===== src/rtl/f1_start_sequencer_if.sv =====
// Handshake between the start sequencer and the shared countdown delay block.
// The sequencer requests a delay of n_out cycles with trigger; the block answers with a time_out pulse.
interface f1_start_sequencer_if #(
    parameter int BIT_SZ = 14
);
    logic              trigger;
    logic [BIT_SZ-1:0] n_out;
    logic              time_out;

    modport master (output trigger, output n_out, input time_out);
    modport slave  (input trigger, input n_out, output time_out);
endinterface


===== src/rtl/f1_start_sequencer.sv =====
// F1 reaction-timer sequencer: lights five start lights through the delay block,
// holds them for a random interval, then times the player's response after lights out.
module f1_start_sequencer #(
    parameter int BIT_SZ   = 14,
    parameter int STEP_N   = 500,
    parameter int MIN_RAND = 100
) (
    input  logic                  sysclk,
    input  logic                  rst,
    input  logic                  start,
    input  logic                  resp,
    input  logic [BIT_SZ-1:0]     rand_val,
    f1_start_sequencer_if.master  dly,
    output logic [4:0]            ledr,
    output logic [BIT_SZ-1:0]     react_time,
    output logic                  react_valid,
    output logic                  jump_start,
    output logic [2:0]            state
);

    typedef enum logic [2:0] {
        S_IDLE  = 3'd0,
        S_STEP  = 3'd1,
        S_GAP   = 3'd2,
        S_RAND  = 3'd3,
        S_COUNT = 3'd4,
        S_DONE  = 3'd5,
        S_FAULT = 3'd6
    } state_e;

    localparam logic [BIT_SZ-1:0] STEP_N_C   = BIT_SZ'(STEP_N);
    localparam logic [BIT_SZ-1:0] MIN_RAND_C = BIT_SZ'(MIN_RAND);
    localparam logic [BIT_SZ-1:0] CNT_MAX_C  = {BIT_SZ{1'b1}};

    function automatic logic [BIT_SZ-1:0] sat_inc(input logic [BIT_SZ-1:0] v);
        if (v == CNT_MAX_C) begin
            sat_inc = v;
        end else begin
            sat_inc = v + {{(BIT_SZ-1){1'b0}}, 1'b1};
        end
    endfunction

    // Hold length is never below the clamp and never zero, even if the clamp is zero.
    function automatic logic [BIT_SZ-1:0] hold_len(input logic [BIT_SZ-1:0] r);
        logic [BIT_SZ-1:0] m;
        m = (r < MIN_RAND_C) ? MIN_RAND_C : r;
        if (m == {BIT_SZ{1'b0}}) begin
            hold_len = {{(BIT_SZ-1){1'b0}}, 1'b1};
        end else begin
            hold_len = m;
        end
    endfunction

    state_e            state_q, state_d;
    logic [2:0]        lit_q, lit_d;
    logic              gap_q, gap_d;
    logic [BIT_SZ-1:0] cnt_q, cnt_d;
    logic              trigger_q, trigger_d;
    logic [BIT_SZ-1:0] n_out_q, n_out_d;
    logic [4:0]        ledr_q, ledr_d;
    logic [BIT_SZ-1:0] react_time_q, react_time_d;
    logic              react_valid_q, react_valid_d;
    logic              jump_q, jump_d;
    logic              outstanding_q, outstanding_d;

    // Next-state and next-output computation for the sequencer FSM.
    always_comb begin
        state_d       = state_q;
        lit_d         = lit_q;
        gap_d         = gap_q;
        cnt_d         = cnt_q;
        trigger_d     = trigger_q;
        n_out_d       = n_out_q;
        ledr_d        = ledr_q;
        react_time_d  = react_time_q;
        react_valid_d = 1'b0;
        jump_d        = jump_q;

        case (state_q)
            S_IDLE: begin
                trigger_d = 1'b0;
                ledr_d    = 5'b00000;
                jump_d    = 1'b0;
                if (start) begin
                    state_d   = S_STEP;
                    lit_d     = 3'd0;
                    n_out_d   = STEP_N_C;
                    trigger_d = 1'b1;
                end else begin
                    state_d   = S_IDLE;
                end
            end
            S_STEP: begin
                if (resp) begin
                    state_d   = S_FAULT;
                    trigger_d = 1'b0;
                    ledr_d    = 5'b11111;
                    jump_d    = 1'b1;
                end else if (dly.time_out) begin
                    state_d   = S_GAP;
                    trigger_d = 1'b0;
                    ledr_d    = ledr_q | (5'b00001 << lit_q);
                    lit_d     = lit_q + 3'd1;
                    gap_d     = 1'b0;
                end else begin
                    trigger_d = 1'b1;
                end
            end
            S_GAP: begin
                if (resp) begin
                    state_d   = S_FAULT;
                    trigger_d = 1'b0;
                    ledr_d    = 5'b11111;
                    jump_d    = 1'b1;
                end else if (!gap_q) begin
                    gap_d     = 1'b1;
                end else if (lit_q < 3'd5) begin
                    state_d   = S_STEP;
                    n_out_d   = STEP_N_C;
                    trigger_d = 1'b1;
                end else begin
                    state_d   = S_RAND;
                    n_out_d   = hold_len(rand_val);
                    trigger_d = 1'b1;
                end
            end
            S_RAND: begin
                if (resp) begin
                    state_d   = S_FAULT;
                    trigger_d = 1'b0;
                    ledr_d    = 5'b11111;
                    jump_d    = 1'b1;
                end else if (dly.time_out) begin
                    state_d   = S_COUNT;
                    trigger_d = 1'b0;
                    ledr_d    = 5'b00000;
                    cnt_d     = {BIT_SZ{1'b0}};
                end else begin
                    trigger_d = 1'b1;
                end
            end
            S_COUNT: begin
                // The counter already holds k once resp is seen k cycles after lights out.
                cnt_d = sat_inc(cnt_q);
                if (resp) begin
                    state_d       = S_DONE;
                    react_time_d  = cnt_d;
                    react_valid_d = 1'b1;
                end else begin
                    state_d       = S_COUNT;
                end
            end
            S_DONE: begin
                ledr_d = 5'b00000;
                if (!start && !resp) begin
                    state_d = S_IDLE;
                end else begin
                    state_d = S_DONE;
                end
            end
            S_FAULT: begin
                trigger_d = 1'b0;
                ledr_d    = 5'b11111;
                jump_d    = 1'b1;
                if (!start && !resp && !outstanding_q) begin
                    state_d = S_IDLE;
                    ledr_d  = 5'b00000;
                    jump_d  = 1'b0;
                end else begin
                    state_d = S_FAULT;
                end
            end
            default: begin
                state_d   = S_IDLE;
                trigger_d = 1'b0;
                ledr_d    = 5'b00000;
                jump_d    = 1'b0;
                lit_d     = 3'd0;
            end
        endcase

        // A fresh request takes precedence over a stray completion arriving on the same edge.
        if (trigger_d && !trigger_q) begin
            outstanding_d = 1'b1;
        end else if (dly.time_out) begin
            outstanding_d = 1'b0;
        end else begin
            outstanding_d = outstanding_q;
        end
    end

    // State and output registers.
    always_ff @(posedge sysclk or posedge rst) begin
        if (rst) begin
            state_q       <= S_IDLE;
            lit_q         <= 3'd0;
            gap_q         <= 1'b0;
            cnt_q         <= {BIT_SZ{1'b0}};
            trigger_q     <= 1'b0;
            n_out_q       <= {BIT_SZ{1'b0}};
            ledr_q        <= 5'b00000;
            react_time_q  <= {BIT_SZ{1'b0}};
            react_valid_q <= 1'b0;
            jump_q        <= 1'b0;
            outstanding_q <= 1'b0;
        end else begin
            state_q       <= state_d;
            lit_q         <= lit_d;
            gap_q         <= gap_d;
            cnt_q         <= cnt_d;
            trigger_q     <= trigger_d;
            n_out_q       <= n_out_d;
            ledr_q        <= ledr_d;
            react_time_q  <= react_time_d;
            react_valid_q <= react_valid_d;
            jump_q        <= jump_d;
            outstanding_q <= outstanding_d;
        end
    end

    assign dly.trigger = trigger_q;
    assign dly.n_out   = n_out_q;
    assign ledr        = ledr_q;
    assign react_time  = react_time_q;
    assign react_valid = react_valid_q;
    assign jump_start  = jump_q;
    assign state       = state_q;

endmodule


===== src/flat_wrapper.sv =====
// flat-port wrapper written by rule: the top's interface ports become plain ports
module f1_start_sequencer_flat 
#(
    parameter int BIT_SZ   = 14,
    parameter int STEP_N   = 500,
    parameter int MIN_RAND = 100
)
  (sysclk, rst, start, resp, rand_val, ledr, react_time, react_valid, jump_start, state, dly_trigger, dly_n_out, dly_time_out);
  f1_start_sequencer_if #(.BIT_SZ(BIT_SZ)) dly_i ();
  input  logic sysclk;
  input  logic rst;
  input  logic start;
  input  logic resp;
  input  logic [BIT_SZ-1:0] rand_val;
  output logic [4:0] ledr;
  output logic [BIT_SZ-1:0] react_time;
  output logic react_valid;
  output logic jump_start;
  output logic [2:0] state;
  output wire logic [$bits(dly_i.trigger)-1:0] dly_trigger;
  output wire logic [$bits(dly_i.n_out)-1:0] dly_n_out;
  input wire logic [$bits(dly_i.time_out)-1:0] dly_time_out;
  assign dly_trigger = dly_i.trigger;
  assign dly_n_out = dly_i.n_out;
  assign dly_i.time_out = dly_time_out;
  f1_start_sequencer #(.BIT_SZ(BIT_SZ), .STEP_N(STEP_N), .MIN_RAND(MIN_RAND)) u_core (.sysclk(sysclk), .rst(rst), .start(start), .resp(resp), .rand_val(rand_val), .dly(dly_i), .ledr(ledr), .react_time(react_time), .react_valid(react_valid), .jump_start(jump_start), .state(state));
endmodule

===== config.mk =====
export PLATFORM = asap7
export DESIGN_NAME = f1_start_sequencer_flat
export DESIGN_NICKNAME = d
export VERILOG_FILES = /design/src/rtl/f1_start_sequencer_if.sv /design/src/rtl/f1_start_sequencer.sv /design/src/flat_wrapper.sv
export SDC_FILE = /design/constraint.sdc
export NUM_CORES = 1
export LEC_CHECK = 0
export BUFFER_PORTS_ARGS = -buffer_cell BUFx3_ASAP7_75t_R
export CAP_MARGIN = 10
export CORE_MARGIN = 1.2
export CORE_UTILIZATION = 25
export CORNER = TC
export DETAILED_ROUTE_END_ITERATION = 16
export HOLD_SLACK_MARGIN = 10.0
export PLACE_DENSITY_LB_ADDON = 0.12
export RECOVER_POWER = 100
export SYNTH_ARGS = -nofsm -noshare
export SYNTH_HDL_FRONTEND = slang
export SYNTH_SLANG_ARGS = --single-unit
export TNS_END_PERCENT = 1

===== constraint.sdc =====
# times in ps, capacitances in fF
create_clock -name sysclk -period 800 [get_ports sysclk]
set_input_delay 160 -clock sysclk [delete_from_list [all_inputs] [get_ports sysclk]]
set_output_delay 160 -clock sysclk [all_outputs]
set_load 0.5 [all_outputs]

* Word-level counts from Yosys, hierarchy flattened
Index checks and enable logic that the tools add are counted.
** Storage, ports and cells
- Register bits :: 58
- Bits in latches :: 0
- RAM bits :: 0
- Memory bits (read-only) :: 0
- Bits of input ports :: 19
- Output and inout bits :: 39
- Word-level logic and storage cells :: 114
- Memories kept :: 0
** Operators by class
- Add/subtract/negate cells :: 2
- Multipliers :: 0
- Divide/modulo/power cells :: 0
- Order comparisons :: 2
- Eq/ne operators :: 19
- Shift-type cells :: 1
- Mux-type cells :: 50
- Bitwise logic cells :: 4
- Reduce and logical (&&, ||, !) cells :: 25
** Operators with widths (number)
- $mux W14 :: 9
- $pmux W14 S2 :: 2
- $mux W3 :: 11
- $mux W5 :: 6
- $pmux W5 S5 :: 1
- $pmux W3 S7 :: 1
- $reduce_and A4 Y1 :: 4
- $mux W1 :: 15
- $add A14 B1 Y14 const B :: 1
- $eq A14 B14 Y1 const B :: 1
- $logic_not A14 Y1 :: 1
- $lt A14 B7 Y1 const B :: 1
- $ne A2 B2 Y1 const B :: 7
- $eq A3 B3 Y1 const B :: 3
- $pmux W3 S3 :: 1
- $reduce_bool A2 Y1 :: 4
- $eq A3 B2 Y1 const B :: 2
- $ne A3 B3 Y1 const B :: 2
- $reduce_and A3 Y1 :: 2
- $or A5 B5 Y5 :: 1
- $reduce_or A5 Y1 :: 1
- $shl A1 B3 Y5 const A :: 1
- $logic_not A1 Y1 :: 4
- $ne A2 B1 Y1 const B :: 2
- other kinds (14) :: 20

* Logic depth before layout (Yosys ltp)
Gate-level depths: netlist of the first run.
- Depth in word-level cells :: 8
- Gate-level depth with buffers :: 6
- Gate-level depth less buffers :: 5

* Least setup slack after synthesis of the first run
No wires, ideal clock.
- Path type :: input-to-reg
- Start :: input port rand_val[7]
- End :: register u_core.n_out_q[2], in the netlist u_core.dly.n_out[2]
- Setup time :: 28.5 ps
- Arrival :: 297.6 ps
- Data required time :: 771.5 ps
- Path slack :: 473.9 ps
- Stages :: 4
- Buffers on the path :: 0
- Cell sequence :: OR4x1 -> OR4x1 -> OA211x2 -> AOI22x1
** On the way
- Cells in the longest elaborated chain, start to end :: 8
** RTL lines
- from (decl) :: RTL line flat_wrapper.sv:14 : input logic [BIT_SZ-1:0] rand_val;
- $lt A14 B7 Y1 :: RTL line f1_start_sequencer.sv:46 : m = (r < MIN_RAND_C) ? MIN_RAND_C : r;
- $mux W14 * :: RTL line f1_start_sequencer.sv:46
- $logic_not A14 Y1 :: RTL line f1_start_sequencer.sv:47 : if (m == {BIT_SZ{1'b0}}) begin
- $mux W14 * :: RTL line f1_start_sequencer.sv:47
- $mux W14 * :: RTL line f1_start_sequencer.sv:117 : end else if (lit_q < 3'd5) begin
- $mux W14 * :: RTL line f1_start_sequencer.sv:115 : end else if (!gap_q) begin
- $mux W14 * :: RTL line f1_start_sequencer.sv:110 : if (resp) begin
- $pmux W14 S2 * :: RTL line f1_start_sequencer.sv:79 : case (state_q)
- to (signal assigned) :: RTL line f1_start_sequencer.sv:200 : n_out_q <= {BIT_SZ{1'b0}};
- to (signal assigned) :: RTL line f1_start_sequencer.sv:212 : n_out_q <= n_out_d;
- to (decl) :: RTL line f1_start_sequencer.sv:59 : logic [BIT_SZ-1:0] n_out_q, n_out_d;
Every way passes the cells marked *; elsewhere a longest branch is shown, timed or not. The select of a mux whose other input is x is not followed.
A chain may end at the register's enable or synchronous reset.

* Worst setup path in the final report of the first run
- Start :: register u_core.state_q[1], in the netlist u_core.state[1]
- End :: register u_core.react_time_q[13], in the netlist u_core.react_time[13]
** On the way
- Cells in the longest elaborated chain, start to end :: 2
** RTL lines
- from (decl) :: RTL line f1_start_sequencer.sv:54 : state_e state_q, state_d;
- from (signal assigned) :: RTL line f1_start_sequencer.sv:207 : state_q <= state_d;
- $eq A3 B3 Y1 :: RTL line f1_start_sequencer.sv:79
- $reduce_and A2 Y1 (no source line)
- to (signal assigned) :: RTL line f1_start_sequencer.sv:202 : react_time_q <= {BIT_SZ{1'b0}};
- to (signal assigned) :: RTL line f1_start_sequencer.sv:214 : react_time_q <= react_time_d;
- to (decl) :: RTL line f1_start_sequencer.sv:61 : logic [BIT_SZ-1:0] react_time_q, react_time_d;
No other way between the ends.

==> results_dict.tcl, run 1 <==
set metrics [dict create \
    num_io_pins 58 \
    post_cts_resized 0 \
    p_total_mw 0.3669 \
    yosysUniqueCellTypes 39 \
    fmaxAchievable_mhz 2163 \
    setup_viol_count_final 0 \
    rsz0062_at_grt "false" \
    gr-total-overflow 0 \
    ys_warn_count 1 \
    final_max_slew_viol_count 0 \
    grt_pass1_wl_microns 1772 \
    setup.worst_path.class "flop to flop" \
    io_buffers 57 \
    tritoncts "done" \
    start_util 0.2589 \
    hold_viol 0 \
    first_pass_iters 4 \
    drt_iter0_markers 103 \
    worstReg2RegStart "u_core.state[1]" \
    cts_root_buf "BUFx4" \
    whs_path_depth 1 \
    fillerInstances 937 \
    hold_buffers 0 \
    rr_endpoint "u_core.react_time[13]" \
    hp-start "u_core.dly.n_out[4]" \
    final_util 0.3134 \
    holdWs_ps 56.53 \
    cts_inserted_buffers 9 \
    min_period_over_period 0.5779 \
    syn_inst 333 \
    finalWirelength_microns 1132 \
    start_kind "flop" \
    clk_latency_ps 62 \
    vias 3635 \
    num_rows 50 \
    syn-cell-area_sq_um 48.32 \
    worst_slew_pin_slew_ps 261.7 \
    wl_per_cell_microns 2.066 \
    core_area_sq_um 186.6 \
    cp-end-kind "flop" \
    fp.dieW_microns 16.30 \
    skew_ps 4.516 \
    cp_data_arrival_time_ps 504 \
    ys_ff_latch 58 \
    ir_drop_mv 1.114 \
    seq_area_frac_synth 0.4550 \
    cts_max_level 3 \
    drc 0 \
    holdCritPathClass "flop to flop" \
    drv_cap 0 \
    ys.flop_type "DFFASRHQNx1" \
    clk_pin_slew_ps 20 \
    dp_hpwl_microns 799.8 \
    leakagePower_nw 39.09 \
    synth_async_sr_flop_share 1.000 \
    cts_setup_buffers 0 \
    critPathMaxFanout 18 \
    dieArea_sq_um 265.8 \
    hold_end "u_core.dly.n_out[4]" \
    syn_area_per_cell_sq_um 0.1451 \
    r2r_cells 5 \
    relSlewSlack 0.1823 \
    power.density_nw_per_um2 6274 \
    r2r_slack_ps 338 \
    vias_per_cell 6.633 \
    final_antenna_net_count 0 \
    grt_pass1_vias 3324 \
    grt_max_degree 59 \
    outcome "finished, final reports clean" \
    setup-tns-final_ps 0 \
    die_y_microns 16.30 \
    gp_congestion 0.5330 \
    nets 463 \
    cts_buffer_depth 2 \
    grt_usage 0.05288 \
    drive_gt1_frac 0.2790 \
    layout_common_cells "58 x INVx1, 58 x DFFASRHQNx1, 58 x TIEHIx1" \
    layout_min_cycle_time_ps 462.3 \
    syn_to_final_growth_pct 21.03 \
    n_antenna_cell 0 \
    required_ps 841 \
    clock-sinks 58 \
]
-- layout make-up --
type                       instances  area (sq um)  share of cell area
clock buffer                      14         1.648             0.02817
tap                              100         2.916             0.04986
clock inverter                     1       0.07290            0.001247
tie                               58         2.537             0.04338
sequential                        58         21.99              0.3760
timing repair buffer              58         4.491             0.07679
inverter                          58         2.537             0.04338
multi-input combinational        201         22.29              0.3812
-- cells by family after synthesis --
family,count (synthesis),synth area share
and+or+nand+nor,100,0.1998
AOI/OAI and AO/OA,94,0.2414
xor gates and xnor gates,7,0.02384
DFF,58,0.4550
other,1,0.0009053
buffers and inverters,73,0.07906
-- flip-flops by register name, summed over array words and instances, names as in the netlist --
name                  count
u_core.react_time        14
u_core.jump_start         1
u_core.ledr               5
u_core.dly.n_out         14
u_core.react_valid        1
u_core.gap_q              1
u_core.lit_q              3
u_core.cnt_q             14
u_core.dly.trigger        1
u_core.outstanding_q      1
u_core.state              3
-- worst max path at each step --
| stage | start | endpoint | slack [ps] |
|---|---|---|---|
| after floorplan | rand_val[7] | u_core.dly.n_out[2] | 474 |
| after global placement | resp | u_core.react_time[13] | 324 |
| after detailed placement | resp | u_core.react_time[13] | 321 |
| after CTS | u_core.state[1] | u_core.react_time[13] | 355 |
| after global routing | u_core.state[1] | u_core.react_time[13] | 311 |
| final | u_core.state[1] | u_core.react_time[13] | 338 |
-- layer usage --
metal	share of wire	routed length (microns)	track usage	up-vias
M4	0.077	87	0.01743	50
M2	0.42	479	0.1249	2079
M1	-	-	-	1331
M5	0.039	44	0.02134	0
M6	0	0	0	0
M7	0	0	0	-
M3	0.46	520	0.09657	175
-- where the power goes --
group          switching [mW]  total, mW  leakage (nW)  internal [mW]
clock                  0.0311     0.0687          2.14         0.0376
sequential             0.0306      0.137          9.58          0.106
combinational          0.0815      0.161          27.4         0.0796
-- worst max-delay path, cell delays in order (launching register included) --
cell	delay, ps
DFFASRHQNx1	117
INVx1	80
OR4x1	71
INVx1	83
OA211x2	69
AOI21x1	14
-- stage by stage --
| stage | worst slack, ps | instances | instance area, sq um |
|---|---|---|---|
| 2_1_floorplan | 473.9 | 390 | 50.81 |
| 3_3_place_gp | 323.6 | 533 | 57.58 |
| 3_5_place_dp | 320.6 | 533 | 57.58 |
| 4_1_cts | 354.5 | 548 | 59.30 |
| 5_1_grt | 310.7 | 548 | 58.48 |
| 6_report | 337.7 | 548 | 58.48 |
-- cells in the mapped netlist, types with 5 or more instances --
library cell / n / share of area
NAND2x1: 14 / 0.025
BUFx2: 9 / 0.014
OR3x1: 15 / 0.027
AO32x1: 6 / 0.014
INVx1: 55 / 0.050
XNOR2x2: 5 / 0.017
BUFx3: 5 / 0.0091
AOI21x1: 7 / 0.017
OR4x1: 14 / 0.030
AND4x1: 5 / 0.011
OA22x2: 7 / 0.021
DFFASRHQNx1: 58 / 0.46
AOI22x1: 6 / 0.018
AND3x1: 16 / 0.029
OA21x2: 10 / 0.021
AO221x1: 7 / 0.021
NOR2x1: 8 / 0.014
AND2x2: 15 / 0.027
AO22x1: 7 / 0.019
AO21x1: 24 / 0.043
OR2x2: 6 / 0.011
(Power assumes the default switching activity.)
==> run 2: changes to the inputs <==
--- a/config.mk
+++ b/config.mk
@@ -5,6 +5,7 @@
 export SDC_FILE = /design/constraint.sdc
 export NUM_CORES = 1
 export LEC_CHECK = 0
+export ABC_AREA = 1
 export BUFFER_PORTS_ARGS = -buffer_cell BUFx3_ASAP7_75t_R
 export CAP_MARGIN = 10
 export CORE_MARGIN = 1.2
==> constraint.sdc (replaced) <==
# times in ps, capacitances in fF
create_clock -name sysclk -period 420 [get_ports sysclk]
set_input_delay 84 -clock sysclk [delete_from_list [all_inputs] [get_ports sysclk]]
set_output_delay 84 -clock sysclk [all_outputs]
set_load 0.5 [all_outputs]
==> run 2 against run 1 <==
Net effect:
- clock-buffer cell count up 1
- sequential power up 110%
- synthesized cell count up 19%
- cell area up 9.3%
- non-clock buffer count up 2
- flip-flop and latch count unchanged
- global-route usage down 0.25 points
- hold slack worse by 22 ps
- sequential share of layout area down 3.2 points
- first-iteration DRC count down 39%
- largest power group unchanged
==> results_dict.tcl, run 2 <==
set metrics [dict create \
    grt_max_degree 59 \
    grt_usage 0.05043 \
    relSlewSlack 0.1366 \
    post_cts_resized 0 \
    final_max_slew_viol_count 0 \
    dp_slack_ps 58.24 \
    syn_area_per_cell_sq_um 0.1359 \
    setup_viol_count_final 0 \
    setup.worst_path.class "flop to flop" \
    cts_setup_buffers 0 \
    wl_m4_microns 68 \
    slowest_delay_ps 98 \
    synth_top_cell_area_share 0.4086 \
    rsz0062_at_grt "false" \
    setup-tns-final_ps 0 \
    clock-sinks 58 \
    top_layer "M5" \
    yosysUniqueCellTypes 30 \
    cp_data_arrival_time_ps 415 \
    ir_drop_mv 2.498 \
    layout_commonest_cell "INVx1" \
    num_io_pins 58 \
    drc 0 \
    cts_inserted_buffers 9 \
    cts_buffer_depth 2 \
    wl_m3_microns 540 \
    core_area_sq_um 208.6 \
    worst_slew_pin_slew_ps 276.3 \
    fmaxAchievable_mhz 2691 \
    finalInstanceArea_sq_um 63.90 \
    final_util 0.3063 \
    vias_per_cell 5.787 \
    drv_cap 0 \
    dieArea_sq_um 291.4 \
    yosys.area.top_type "DFFASRHQNx1" \
    layout_common_cells "63 x INVx1, 58 x DFFASRHQNx1, 58 x TIEHIx1" \
    num_rows 53 \
    hold_buffers 0 \
    holdCritPathClass "input port to flop" \
    placed_cells 608 \
    critPathMaxFanout 16 \
    wl_per_cell_microns 1.845 \
    ys.flop_type "DFFASRHQNx1" \
    first_pass_iters 3 \
    finalWirelength_microns 1151 \
    leakagePower_nw 43.15 \
    die_y_microns 17.07 \
    cts_root_buf "BUFx4" \
    vias 3611 \
    seq_area_frac_synth 0.4086 \
    cp-end-kind "flop" \
    yosysMostFrequentCell "INVx1" \
    clk_pin_slew_ps 20 \
    tritoncts "done" \
    gp_congestion 0.5230 \
    start_util 0.2579 \
    drt-m2-wl_microns 505 \
    ys_ff_latch 58 \
    start_kind "flop" \
    syn_inst 396 \
    synthTopCellsByArea "DFFASRHQNx1 41%, OAI21x1 9.5%, AOI21x1 7.8%" \
    drt_iter0_markers 63 \
    crit_slowest_cell "DFFASRHQNx1" \
    min_period_over_period 0.8847 \
    hold_viol 0 \
    p_total_mw 0.8731 \
    grt_pass1_vias 3547 \
    worst_slack_ps 48.41 \
    fin_cells 624 \
    ys_warn_count 1 \
    layout_min_cycle_time_ps 371.6 \
    dpl_cell_area_sq_um 63.29 \
    synth_async_sr_flop_share 1.000 \
    crit_top_cell "NOR2x1" \
    cts_max_level 3 \
    gr-total-overflow 0 \
    io_buffers 57 \
    n_antenna_cell 0 \
    required_ps 464 \
    dp_hpwl_microns 863.1 \
    synthTopCellsByCount "60 x INVx1, 58 x DFFASRHQNx1, 47 x NAND2x1" \
    clk_latency_ps 62 \
    cp_cell_sequence "NOR2x1 -> NAND2x1 -> NAND2x1 -> NOR2x1 -> BUFx3 -> NOR2x1 -> AOI21x1" \
    syn_to_final_growth_pct 18.75 \
    nets 532 \
    holdWs_ps 34.29 \
    fp.dieW_microns 17.07 \
    power.density_nw_per_um2 13660 \
    skew_ps 4.334 \
    final_antenna_net_count 0 \
    syn-cell-area_sq_um 53.82 \
    grt_pass1_wl_microns 1817 \
    outcome "finished, final reports clean" \
    drive_gt1_frac 0.2355 \
]
-- run 2: cell families after synthesis --
| group | Yosys count | share of synthesized area |
|---|---|---|
| AO/OA/AOI/OAI | 97 | 0.2073 |
| XOR/XNOR | 4 | 0.01192 |
| buffers and inverters | 77 | 0.08453 |
| flip-flops | 58 | 0.4086 |
| other | 1 | 0.0008128 |
| AND/OR/NAND/NOR | 159 | 0.2869 |
-- run 2: worst paths after layout --
path	startpoint	end	slack (ps)	cells after the start
min in group asynchronous	rst	u_core.dly.n_out[4]	98	3
worst max register to register	u_core.state[1]	u_core.dly.n_out[8]	48	7
worst min register to register	u_core.dly.n_out[10]	u_core.dly.n_out[10]	56	1
worst max-delay path	u_core.state[1]	u_core.dly.n_out[8]	48	7
max in group asynchronous	rst	u_core.cnt_q[0]	263	3
worst min-delay path	dly_time_out	u_core.outstanding_q	34	2
-- run 2: worst max-delay path, delay by kind of cell, from the launching register on --
kind | cells | cell delay [ps]
flip-flops | 1 | 98
AND/OR/NAND/NOR | 5 | 186
AO/OA/AOI/OAI | 1 | 16
buffers and inverters | 1 | 51
-- run 2: per-layer routing --
layer | global-route usage | vias up
M7 | 0 | -
M2 | 0.1146 | 2028
M3 | 0.09726 | 125
M5 | 0.01340 | 0
M1 | - | 1417
M6 | 0 | 0
M4 | 0.02135 | 41
-- run 2: final cells by class --
| type | count | area (sq um) |
|---|---|---|
| timing repair buffer | 60 | 4.636 |
| clock inverter | 1 | 0.07290 |
| tie | 58 | 2.537 |
| tap | 106 | 3.091 |
| inverter | 66 | 3.076 |
| fill | 1048 | 144.7 |
| sequential | 58 | 21.99 |
| clock buffer | 15 | 1.691 |
| multi-input combinational | 260 | 26.81 |
-- run 2: report_power, final --
part	leakage, nW	internal [mW]	switching, mW	total, mW
registers	9.60	0.232	0.0622	0.294
logic	31.4	0.179	0.267	0.446
clock network	2.14	0.0719	0.0612	0.133
total	43.2	0.482	0.391	0.873
==> run 3: changes to the inputs <==
--- a/config.mk
+++ b/config.mk
@@ -11,9 +11,10 @@
 export CORE_MARGIN = 1.2
 export CORE_UTILIZATION = 25
 export CORNER = TC
+export CTS_BUF_LIST = BUFx4_ASAP7_75t_R BUFx8_ASAP7_75t_R BUFx16f_ASAP7_75t_R
 export DETAILED_ROUTE_END_ITERATION = 16
+export GPL_ROUTABILITY_DRIVEN = 0
 export HOLD_SLACK_MARGIN = 10.0
-export PLACE_DENSITY_LB_ADDON = 0.12
 export RECOVER_POWER = 100
 export SYNTH_ARGS = -nofsm -noshare
 export SYNTH_HDL_FRONTEND = slang
==> run 3 against run 2 <==
Net effect:
- clock-buffer cell count shrank 2
- global-route usage shrank 0.25 points
- via count grew 1.3%
- combinational power is essentially flat
- critical path depth grew 1
- clock skew grew 0.19 ps
- core utilization is essentially flat
- sequential share of layout area is essentially flat
- cell count is the same
- cell area is essentially flat
==> results_dict.tcl, run 3 (synthesized netlist as in run 2, its figures left out) <==
set metrics [dict create \
    critPathMaxFanout 16 \
    fin_cells 624 \
    final_antenna_net_count 0 \
    layout_min_cycle_time_ps 373.5 \
    finalWirelength_microns 1096 \
    cts_max_level 3 \
    holdCritPathClass "input port to flop" \
    core_area_sq_um 208.6 \
    clk_pin_slew_ps 22 \
    grt_pass1_wl_microns 1772 \
    io_buffers 57 \
    tritoncts "done" \
    setup_viol_count_final 0 \
    cts_setup_buffers 0 \
    fmaxAchievable_mhz 2677 \
    outcome "finished, final reports clean" \
    cts_inserted_buffers 9 \
    fp.dieW_microns 17.07 \
    drt_iter0_markers 77 \
    grt_util_m2 0.1044 \
    final_max_slew_viol_count 0 \
    cts_root_buf "BUFx4" \
    layout_common_cells "63 x INVx1, 58 x DFFASRHQNx1, 58 x TIEHIx1" \
    grt_pass1_vias 3540 \
    p_total_mw 0.8755 \
    num_io_pins 58 \
    skew_ps 4.527 \
    required_ps 476 \
    first_pass_iters 3 \
    post_cts_resized 0 \
    cp-end-kind "flop" \
    clk_latency_ps 63 \
    drv_cap 0 \
    drc 0 \
    hold_buffers 0 \
    setup.worst_path.class "flop to flop" \
    fillerInstances 973 \
    grt_use_m4 0.02203 \
    cts_buffer_depth 2 \
    gr-total-overflow 0 \
    min_period_over_period 0.8893 \
    nets 532 \
    die_y_microns 17.07 \
    ir_drop_mv 2.353 \
    wl_per_cell_microns 1.756 \
    clock-sinks 58 \
    dieArea_sq_um 291.4 \
    n_antenna_cell 0 \
    placed_cells 608 \
    grt_max_degree 35 \
    layout_commonest_cell "INVx1" \
    power.density_nw_per_um2 13690 \
    num_rows 53 \
    cp_data_arrival_time_ps 430 \
    busiest_layer "M2" \
    leakagePower_nw 43.29 \
    hold_viol 0 \
    grt_usage 0.04789 \
    start_kind "flop" \
    start_util 0.2579 \
    setup-tns-final_ps 0 \
    dp_hpwl_microns 863.9 \
    worst_slew_pin_slew_ps 228.4 \
    rsz0062_at_grt "false" \
    vias_per_cell 5.862 \
    vias 3658 \
    m3_usage 0.09464 \
    syn_to_final_growth_pct 18.86 \
    drive_gt1_frac 0.2336 \
    relSlewSlack 0.2863 \
]
## run 3: area by class of cell
class                           count  area [sq um]  area share
Clock buffer                       13         1.618     0.02530
Clock inverter                      3        0.2479    0.003875
Inverter                           66         3.076     0.04810
Multi-Input combinational cell    260         26.75      0.4183
Sequential cell                    58         21.99      0.3437
Tap cell                          106         3.091     0.04832
Tie cell                           58         2.537     0.03966
Timing Repair Buffer               60         4.651     0.07271
## run 3: worst paths after layout
check | from | endpoint | slack, ps | depth (start not counted)
worst max-delay path | u_core.state[1] | u_core.react_time[7] | 47 | 8
worst min-delay path | dly_time_out | u_core.outstanding_q | 33 | 2
worst max register to register | u_core.state[1] | u_core.react_time[7] | 47 | 8
worst min register to register | u_core.dly.n_out[7] | u_core.dly.n_out[7] | 56 | 1
max in group asynchronous | rst | u_core.ledr[4] | 194 | 3
min in group asynchronous | rst | u_core.dly.n_out[1] | 73 | 2
## run 3: power breakdown
part | total (mW) | switching (mW) | internal, mW
sequential | 0.293 | 0.0614 | 0.232
clock | 0.137 | 0.0638 | 0.0730
combinational | 0.445 | 0.267 | 0.179
total | 0.875 | 0.392 | 0.483
## run 3: metal layers
layer,routed length (microns),up-vias
M7,0,-
M6,0,0
M5,41,0
M4,88,47
M3,542,166
M2,424,2028
M1,-,1417
## run 3: worst max-delay path, cell delays in order (launching register included)
cell and delay (ps):
DFFASRHQNx1 100, INVx8 22, NOR2x1 23, NAND2x1 43, INVx4 18, NAND2x1 67
INVx4 51, OAI21x1 21, OAI21x1 14
## run 3: metrics by stage
stage	util	setup slack, ps	cell area [sq um]	hold WS, ps
2_1_floorplan	-	137.7	56.31	54.68
3_3_place_gp	0.3034	69.18	63.29	56.89
3_5_place_dp	0.3034	62.04	63.29	57.51
4_1_cts	0.3123	66.10	65.16	30.14
5_1_grt	0.3066	27.51	63.96	28.61
6_report	0.3066	46.51	63.96	32.85
